==> src/rtl/usb_tx_pkg.sv <==
// rtl/usb_tx_pkg.sv - shared states, constants and CRC step for the USB transmit scheduler
package usb_tx_pkg;

   typedef enum logic [2:0] {
      IDLE,
      SYNC,
      PID,
      PAYLOAD,
      CRC_LO,
      CRC_HI,
      EOP,
      GAP
   } tx_sched_state_t;

   localparam logic [7:0]  SYNC_BYTE    = 8'h80;

   localparam logic [3:0]  PID_ACK      = 4'b0010;
   localparam logic [3:0]  PID_NAK      = 4'b1010;
   localparam logic [3:0]  PID_STALL    = 4'b1110;
   localparam logic [3:0]  PID_DATA0    = 4'b0011;
   localparam logic [3:0]  PID_DATA1    = 4'b1011;

   localparam logic [15:0] CRC16_INIT   = 16'hFFFF;
   localparam logic [15:0] CRC16_POLY_R = 16'hA001;

   // PID goes on the wire with its check nibble (the complement) in the upper half
   function automatic logic [7:0] pid_byte(input logic [3:0] pid);
      return {~pid, pid};
   endfunction

   // One byte of reflected CRC16, bits consumed LSB first
   function automatic logic [15:0] crc16_byte_next(input logic [15:0] crc,
                                                   input logic [7:0]  data);
      logic [15:0] c;
      c = crc ^ {8'h00, data};
      for (int i = 0; i < 8; i++) begin
         c = c[0] ? ((c >> 1) ^ CRC16_POLY_R) : (c >> 1);
      end
      return c;
   endfunction

endpackage

==> src/rtl/usb_crc16_byte.sv <==
// rtl/usb_crc16_byte.sv - byte-serial USB CRC16 register with clear and enable
module usb_crc16_byte
   import usb_tx_pkg::*;
(
   input  logic        clk,
   input  logic        n_rst,
   input  logic        clr,
   input  logic        en,
   input  logic [7:0]  data,
   output logic [15:0] crc
);

   // Clear wins over update so a new packet always starts from the seed
   always_ff @(posedge clk) begin
      if (!n_rst) begin
         crc <= CRC16_INIT;
      end else if (clr) begin
         crc <= CRC16_INIT;
      end else if (en) begin
         crc <= crc16_byte_next(crc, data);
      end
   end

endmodule

==> src/rtl/usb_tx_sched.sv <==
// rtl/usb_tx_sched.sv - per-packet arbiter and byte sequencer in front of the USB serializer
module usb_tx_sched
   import usb_tx_pkg::*;
#(
   parameter int STARVE_LIMIT = 4,
   parameter int IPG_CYCLES   = 16,
   parameter int MAX_LEN      = 64
)(
   input  logic       clk,
   input  logic       n_rst,
   input  logic       hs_req,
   input  logic [3:0] hs_pid,
   output logic       hs_done,
   input  logic       dp_req,
   input  logic [3:0] dp_pid,
   input  logic [6:0] dp_len,
   input  logic [7:0] dp_byte,
   output logic       dp_pop,
   output logic       dp_done,
   input  logic       tx_ready,
   output logic [7:0] tx_byte,
   output logic       tx_load,
   output logic       tx_eop,
   input  logic       tx_eop_done,
   output logic       busy
);

   localparam int SW = $clog2(STARVE_LIMIT + 1);
   localparam int GW = (IPG_CYCLES > 1) ? $clog2(IPG_CYCLES) : 1;

   localparam logic [SW-1:0] STARVE_MAX = SW'(STARVE_LIMIT);
   localparam logic [GW-1:0] GAP_LAST   = GW'(IPG_CYCLES - 1);
   localparam logic [6:0]    LEN_MAX    = 7'(MAX_LEN);

   tx_sched_state_t state;
   logic            owner_dp;
   logic [3:0]      pid_q;
   logic [6:0]      remain;
   logic [SW-1:0]   starve_cnt;
   logic [GW-1:0]   gap_cnt;
   logic [15:0]     crc;

   logic            byte_state;
   logic            hs_win;
   logic            grant;
   logic [6:0]      len_clamped;

   // Arbitration terms, only acted on while IDLE
   always_comb begin
      byte_state  = (state == SYNC) || (state == PID) || (state == PAYLOAD) ||
                    (state == CRC_LO) || (state == CRC_HI);
      hs_win      = hs_req && (!dp_req || (starve_cnt < STARVE_MAX));
      grant       = (state == IDLE) && (hs_req || dp_req);
      len_clamped = (dp_len > LEN_MAX) ? LEN_MAX : dp_len;
   end

   // Byte presented to the serializer; zero whenever no byte is being offered
   always_comb begin
      tx_byte = 8'h00;
      case (state)
         SYNC:    tx_byte = SYNC_BYTE;
         PID:     tx_byte = pid_byte(pid_q);
         PAYLOAD: tx_byte = dp_byte;
         CRC_LO:  tx_byte = ~crc[7:0];
         CRC_HI:  tx_byte = ~crc[15:8];
         default: tx_byte = 8'h00;
      endcase
   end

   assign tx_load = byte_state && tx_ready;
   assign dp_pop  = (state == PAYLOAD) && tx_ready;
   assign tx_eop  = (state == EOP);
   assign hs_done = (state == EOP) && tx_eop_done && !owner_dp;
   assign dp_done = (state == EOP) && tx_eop_done && owner_dp;
   assign busy    = (state != IDLE);

   usb_crc16_byte u_crc (
      .clk   (clk),
      .n_rst (n_rst),
      .clr   (grant),
      .en    (dp_pop),
      .data  (dp_byte),
      .crc   (crc)
   );

   // Packet sequencer: grant and latch in IDLE, then walk bytes on tx_ready
   always_ff @(posedge clk) begin
      if (!n_rst) begin
         state      <= IDLE;
         owner_dp   <= 1'b0;
         pid_q      <= 4'h0;
         remain     <= 7'd0;
         starve_cnt <= '0;
         gap_cnt    <= '0;
      end else begin
         case (state)
            IDLE: begin
               if (grant) begin
                  state <= SYNC;
                  if (hs_win) begin
                     owner_dp <= 1'b0;
                     pid_q    <= hs_pid;
                     remain   <= 7'd0;
                     if (dp_req && (starve_cnt != STARVE_MAX)) begin
                        starve_cnt <= starve_cnt + 1'b1;
                     end
                  end else begin
                     owner_dp   <= 1'b1;
                     pid_q      <= dp_pid;
                     remain     <= len_clamped;
                     starve_cnt <= '0;
                  end
               end
            end
            SYNC: begin
               if (tx_ready) state <= PID;
            end
            PID: begin
               if (tx_ready) begin
                  if (!owner_dp)            state <= EOP;
                  else if (remain != 7'd0)  state <= PAYLOAD;
                  else                      state <= CRC_LO;
               end
            end
            PAYLOAD: begin
               if (tx_ready) begin
                  remain <= remain - 1'b1;
                  if (remain == 7'd1) state <= CRC_LO;
               end
            end
            CRC_LO: begin
               if (tx_ready) state <= CRC_HI;
            end
            CRC_HI: begin
               if (tx_ready) state <= EOP;
            end
            EOP: begin
               if (tx_eop_done) begin
                  state   <= GAP;
                  gap_cnt <= '0;
               end
            end
            GAP: begin
               if (gap_cnt == GAP_LAST) state <= IDLE;
               else                     gap_cnt <= gap_cnt + 1'b1;
            end
            default: state <= IDLE;
         endcase
      end
   end

endmodule

==> config.mk <==
export PLATFORM = ihp-sg13g2
export DESIGN_NAME = usb_tx_sched
export DESIGN_NICKNAME = d
export VERILOG_FILES = /design/src/rtl/usb_tx_pkg.sv /design/src/rtl/usb_crc16_byte.sv /design/src/rtl/usb_tx_sched.sv
export SDC_FILE = /design/constraint.sdc
export NUM_CORES = 1
export LEC_CHECK = 0
export BUFFER_PORTS_ARGS = -buffer_cell sg13g2_buf_2
export CAP_MARGIN = 10
export CORE_MARGIN = 24
export CORE_UTILIZATION = 30
export CTS_CLUSTER_DIAMETER = 150
export DETAILED_ROUTE_END_ITERATION = 6
export GPL_TIMING_DRIVEN = 1
export PLACE_DENSITY = 0.54
export SYNTH_ARGS = -nofsm -noshare
export SYNTH_HDL_FRONTEND = slang
export SYNTH_SLANG_ARGS = --single-unit
==> constraint.sdc <==
create_clock -name clk -period 1.8 [get_ports clk]
set_clock_uncertainty 0.2 [all_clocks]
set_input_delay 0.09 -clock clk [delete_from_list [all_inputs] [get_ports clk]]
set_output_delay 0.09 -clock clk [all_outputs]
set_load 0.005 [all_outputs]
==> results of run 1 <==
power groups by stage:
stage,combinational [mW],clock (mW),sequential [mW]
after floorplan,0.622,0,1.29
after global placement,0.880,0,1.33
after detailed placement,0.881,0,1.33
after CTS,0.914,0.404,1.32
after global routing,1.03,0.444,1.33
final,0.910,0.389,1.32
synthesized netlist by cell type:
cell	instances
a21o_1	5
a21oi_1	21
a221oi_1	6
a22oi_1	13
and2_1	4
and3_1	1
and4_1	1
buf_1	10
buf_2	4
buf_8	1
dfrbpq_1	38
inv_1	21
mux2_1	6
nand2_1	46
nand2_2	1
nand2b_1	7
nand2b_2	1
nand3_1	18
nand3b_1	1
nand4_1	1
nor2_1	33
nor2_2	1
nor2b_1	3
nor3_1	15
nor3_2	1
nor4_1	5
o21ai_1	27
or2_1	3
or3_1	4
tiehi	1
xnor2_1	17
xor2_1	6
layout make-up:
cell class | count | area (sq um) | share of cell area
clock inverters | 2 | 10.89 | 0.001912
repair buffers | 88 | 890.9 | 0.1565
tie cells | 38 | 275.8 | 0.04844
inverters | 21 | 114.3 | 0.02008
multi-input cells | 247 | 2410 | 0.4232
flip-flops and latches | 38 | 1862 | 0.3270
clock buffers | 9 | 130.6 | 0.02294
metal layers:
| metal | GRT usage | vias to the layer above | routed length, um |
|---|---|---|---|
| Metal1 | - | 1338 | - |
| Metal2 | 0.1243 | 1118 | 5567 |
| Metal3 | 0.07465 | 23 | 4269 |
| Metal4 | 0 | 0 | 94 |
| Metal5 | 0 | - | 0 |
final timing paths:
check	startpoint	endpoint	slack (ns)
setup reg to reg	state[0]	state[2]	0.18
hold reg to reg	gap_cnt[3]	gap_cnt[3]	0.11
setup / recovery	dp_req	pid_q[1]	0.11
hold / removal	dp_byte[4]	u_crc.crc[10]	0.05
per-stage QoR:
stage               hold WS [ns]  setup slack, ns
floorplan               -0.02346           0.4315
global route             0.06830          0.02446
global placement         0.09160           0.2470
finish                   0.04673           0.1138
CTS                      0.03289          0.08246
detailed placement       0.09744           0.2091
sequential cells by signal, indices dropped and copies added (netlist names):
register,flops
remain,7
gap_cnt,4
pid_q,4
u_crc.crc,16
starve_cnt,3
state,3
owner_dp,1
what timing repair did:
action	CTS	global route
gates resized for setup	0	2
hold endpoints to repair	16	0
setup endpoints to repair	0	2
hold buffers	19	0
cells by family (layout without fill, tap and decap cells):
logic type	Yosys count	after routing	share of synthesized area
multiplexers	6	6	0.02408
buffers and inverters	36	120	0.05458
flip-flops	38	38	0.4118
AO/OA/AOI/OAI	72	72	0.1608
other	1	38	0.001605
AND/OR/NAND/NOR	146	146	0.2733
XOR/XNOR	23	23	0.07384
tightest hold or removal path, stage by stage:
cell and delay, ns:
buf_2 0.06, xnor2_1 0.10, xor2_1 0.08, nand2_1 0.04, nand3_1 0.07
==> impl_metrics.yaml, run 1 <==
outcome:
  outcome: "complete, no violations"
timing:
  fin_crit_sh: 0.9368
  rsz0062_at_grt: "no"
  drv_fanout: 0
  final-max-slew-violation-count: 0
  hold_viol: 0
  tns_ns: 0
  relSlewSlack: 0.8597
  worst_pin_slew_ns: 0.3517
  finalSetupViolCount: 0
  min_period_ns: 1.686
  max_freq_ghz: 0.5930
hold_path:
  min_path_cells: 5
  hp-class: "in2reg"
worst_setup_path:
  crit_chain: "dlygate4sd3_1 -> buf_2 -> a21oi_1 -> buf_1 -> mux2_1 -> dlygate4sd3_1 -> nor2_1 -> nor3_1"
  critPathKind: "in2reg"
  max_stage_delay_ns: 0.39
  critPathMaxFanout: 7
  crit_top_cell: "dlygate4sd3_1"
  cp_top_family: "buffers and inverters"
  crit_buf_inv: 4
  cp.depth: 8
  end_kind: "flop"
  slowest_stage: "dlygate4sd3_1"
  reg2reg_depth: 6
  crit_arrival_ns: 1.60
  worstSetupStartpointType: "input port"
  crit_required_ns: 1.71
global_routing:
  antenna_found_initial: 0
  gr-total-overflow: 0
  grt_pass1_wl_um: 15970
  grt_max_degree: 9
  grt_pass1_vias: 2591
  grt_use_total: 0.04840
finish:
  drive_above_1_share: 0.1309
  final_nets: 472
  fin_util: 0.3970
  mostFrequentLayoutCell: "nand2_1"
  antenna_cells: 0
  fin_cells: 443
  syn_to_final_growth_pct: 25.92
  fillCellCount: 948
  layout_common_cells: "nand2_1 (45), buf_2 (44), dfrbpq_1 (38), tiehi (38), nor2_1 (33)"
  final_cell_area_sq_um: 5694
power_and_ir_drop:
  pwr-share-seq: 0.503
  power.internal_mw: 1.805
  p_leak_nw: 558.6
  clkPwrFrac: 0.149
  p_sw_frac: 0.3098
  power.density_nw_per_um2: 459.5
  p_total_mw: 2.616
  combPwrFrac: 0.348
  p_switching_mw: 0.8104
  ir_drop_mv: 11.18
clock_network:
  clock_sinks: 38
  clk_latency_ns: 0.23
  cts_made_buffers: 9
  clkTransAtPathRegs_ns: 0.04
  cts_root_buf: "buf_4"
  cts.htree.levels: 3
  cts.path.max_buffers: 2
  cts_tree: "done"
  cts_setup_buffers: 0
placement:
  placed_area_sq_um: 5236
  port_buffers: 42
  hpwl_um: 7815
  place.gp.congestion: 0.5030
  place_inst: 413
synth:
  yosysTopAreaCellShare: 0.4118
  synth_seq_cells: 38
  netlist-cell-type-count: 32
  yosys_warnings: 1
  yosys-top-cells-area: "dfrbpq_1 (41%), nand2_1 (7.4%), xnor2_1 (5.5%), o21ai_1 (5.4%), nor2_1 (5.3%)"
  netlist.top_cell.by_area: "dfrbpq_1"
  syn_area_sq_um: 4521
  syn_area_per_cell_sq_um: 14.04
  seq_area_frac_synth: 0.4118
  synthCells: 322
die:
  start_util: 0.3152
  core_sq_um: 14340
  die_h_um: 170.8
  ios: 43
  dieArea_sq_um: 29160
  std_cell_rows: 31
  nWellTaps: 0
  die_w_um: 170.8
drt:
  num_vias: 2479
  ant_nets: 0
  drt_first_iter_violations: 88
  drc: 0
  routed_wl_um: 9931
  drt-pass1-iter-count: 4
  wl_per_cell_um: 22.42
  vias_per_cell: 5.596
run:
  maxCapViolations: 0
No activity file was read; power rests on OpenSTA's default activity.
==> run 2: changes to the inputs <==
--- a/config.mk
+++ b/config.mk
@@ -7,6 +7,7 @@
 export LEC_CHECK = 0
 export BUFFER_PORTS_ARGS = -buffer_cell sg13g2_buf_2
 export CAP_MARGIN = 10
+export CORE_ASPECT_RATIO = 0.7
 export CORE_MARGIN = 24
 export CORE_UTILIZATION = 30
 export CTS_CLUSTER_DIAMETER = 150
==> run 2 against run 1 <==
Net effect: non-clock buffer count decreased by 11; total power increased by 9.3%; combinational power grew 2%; worst hold slack worse by 0.031 ns; sequential share of layout area rose by 0.49 points; die area rose by 0.65%; utilization is 0.71 points lower; critical endpoint unchanged.
==> impl_metrics.yaml, run 2 (synthesis gave the netlist of run 1 again) <==
drt:
  vias_per_cell: 5.641
  wl_per_cell_um: 23.79
  ant_nets: 0
  num_vias: 2437
  routed_wl_um: 10280
  drt_first_iter_violations: 113
  drc: 0
  drt-pass1-iter-count: 4
finish:
  final_cell_area_sq_um: 5610
  top_register: "u_crc.crc"
  fin_util: 0.3899
  register_area_sq_um: 1862
  antenna_cells: 0
  top_regs: "u_crc.crc: 16 flops, remain: 7 flops"
  final_nets: 461
  drive_above_1_share: 0.1366
  largest_register_ffs: 16
  multiInputGateArea_sq_um: 2406
  mostFrequentLayoutCell: "nand2_1"
  fin_cells: 432
  syn_to_final_growth_pct: 24.08
  layout_common_cells: "nand2_1 (46), buf_2 (45), dfrbpq_1 (38), tiehi (38), nor2_1 (33)"
  fillCellCount: 946
timing:
  tns_ns: 0
  drv_fanout: 0
  max_freq_ghz: 0.5843
  final-max-slew-violation-count: 0
  rsz0062_at_grt: "no"
  hold_viol: 0
  worst_pin_slew_ns: 0.3488
  min_period_ns: 1.711
  fin_crit_sh: 0.9508
  finalSetupViolCount: 0
  relSlewSlack: 0.8609
power_and_ir_drop:
  p_total_mw: 2.859
  ir_drop_mv: 7.469
  power.density_nw_per_um2: 509.6
  p_leak_nw: 569.0
global_routing:
  grt_pass1_wl_um: 16090
  grt_use_total: 0.04900
  grt_pass1_vias: 2551
  grt_max_degree: 9
  antenna_found_initial: 0
  gr-total-overflow: 0
clock_network:
  clock_sinks: 38
  cts_made_buffers: 9
  cts.path.max_buffers: 2
  cts_tree: "done"
  cts.htree.levels: 3
  cts_root_buf: "buf_8"
  clk_latency_ns: 0.17
  cts_setup_buffers: 0
  clkTransAtPathRegs_ns: 0.03
placement:
  place.gp.congestion: 0.4774
  placed_area_sq_um: 5227
  hpwl_um: 8257
  place_inst: 412
  port_buffers: 42
run:
  maxCapViolations: 0
die:
  die_w_um: 194.7
  core_sq_um: 14390
  std_cell_rows: 26
  start_util: 0.3142
  dieArea_sq_um: 29350
  die_h_um: 150.7
  nWellTaps: 0
  ios: 43
worst_setup_path:
  critPathMaxFanout: 7
  crit_required_ns: 1.65
  crit_arrival_ns: 1.56
  r2r-start: "state[1]"
  end_kind: "flop"
  critPathKind: "in2reg"
  worstSetupStartpoint: "dp_req"
  worstSetupStartpointType: "input port"
outcome:
  outcome: "complete, no violations"
hold_path:
  hp-start: "hs_pid[2]"
  hp-class: "in2reg"
## run 2: changes by cell type in the layout (fill, tap and decap cells not counted)
cell | previous run | this run
buf_1 | 25 | 22
buf_2 | 44 | 45
buf_4 | 9 | 1
buf_8 | 0 | 9
dlygate4sd3_1 | 19 | 9
nand2_1 | 45 | 46
nand2_2 | 2 | 1
## run 2: routing by layer
metal   wire length, um  GRT usage  vias up
Metal1                -          -     1316
Metal2             5288     0.1146     1099
Metal3             4886    0.08505       22
Metal4              102          0        0
Metal5                0          0        -
## run 2: area by class of cell
type / count / share of cell area
timing repair buffer: 77 / 0.1300
clock inverter: 2 / 0.001940
clock buffer: 9 / 0.03784
inverter: 21 / 0.02038
tie: 38 / 0.04916
multi-input combinational: 247 / 0.4288
sequential: 38 / 0.3318
## run 2: final timing paths
check             end  slack (ns)  cells past startpoint
max          pid_q[1]        0.09                      8
min          pid_q[2]        0.02                      4
max reg2reg  state[2]        0.17                      6
min reg2reg  pid_q[2]        0.10                      2
## run 2: power by group
part,switching [mW],internal (mW)
Sequential,0.0755,1.24
Clock,0.241,0.370
Combinational,0.556,0.373
## run 2: metrics by stage
stage               setup slack (ns)  hold WS (ns)
detailed placement            0.2162       0.09734
floorplan                     0.4315      -0.02346
global placement              0.2007       0.09753
finish                       0.08857       0.01601
CTS                          0.02240      0.003775
global route                0.005218    -0.0002071
## run 2: timing repair
item,4_1_cts,5_1_grt
hold buffers,8,1
endpoints found under the hold margin,9,1
gates resized for setup,0,5
setup endpoints to repair,0,5
## run 2: worst max-delay path: stages
cell	delay [ns]
dlygate4sd3_1	0.36
buf_2	0.11
a21oi_1	0.18
buf_4	0.18
mux2_1	0.16
dlygate4sd3_1	0.38
nor2_1	0.06
nor3_1	0.04
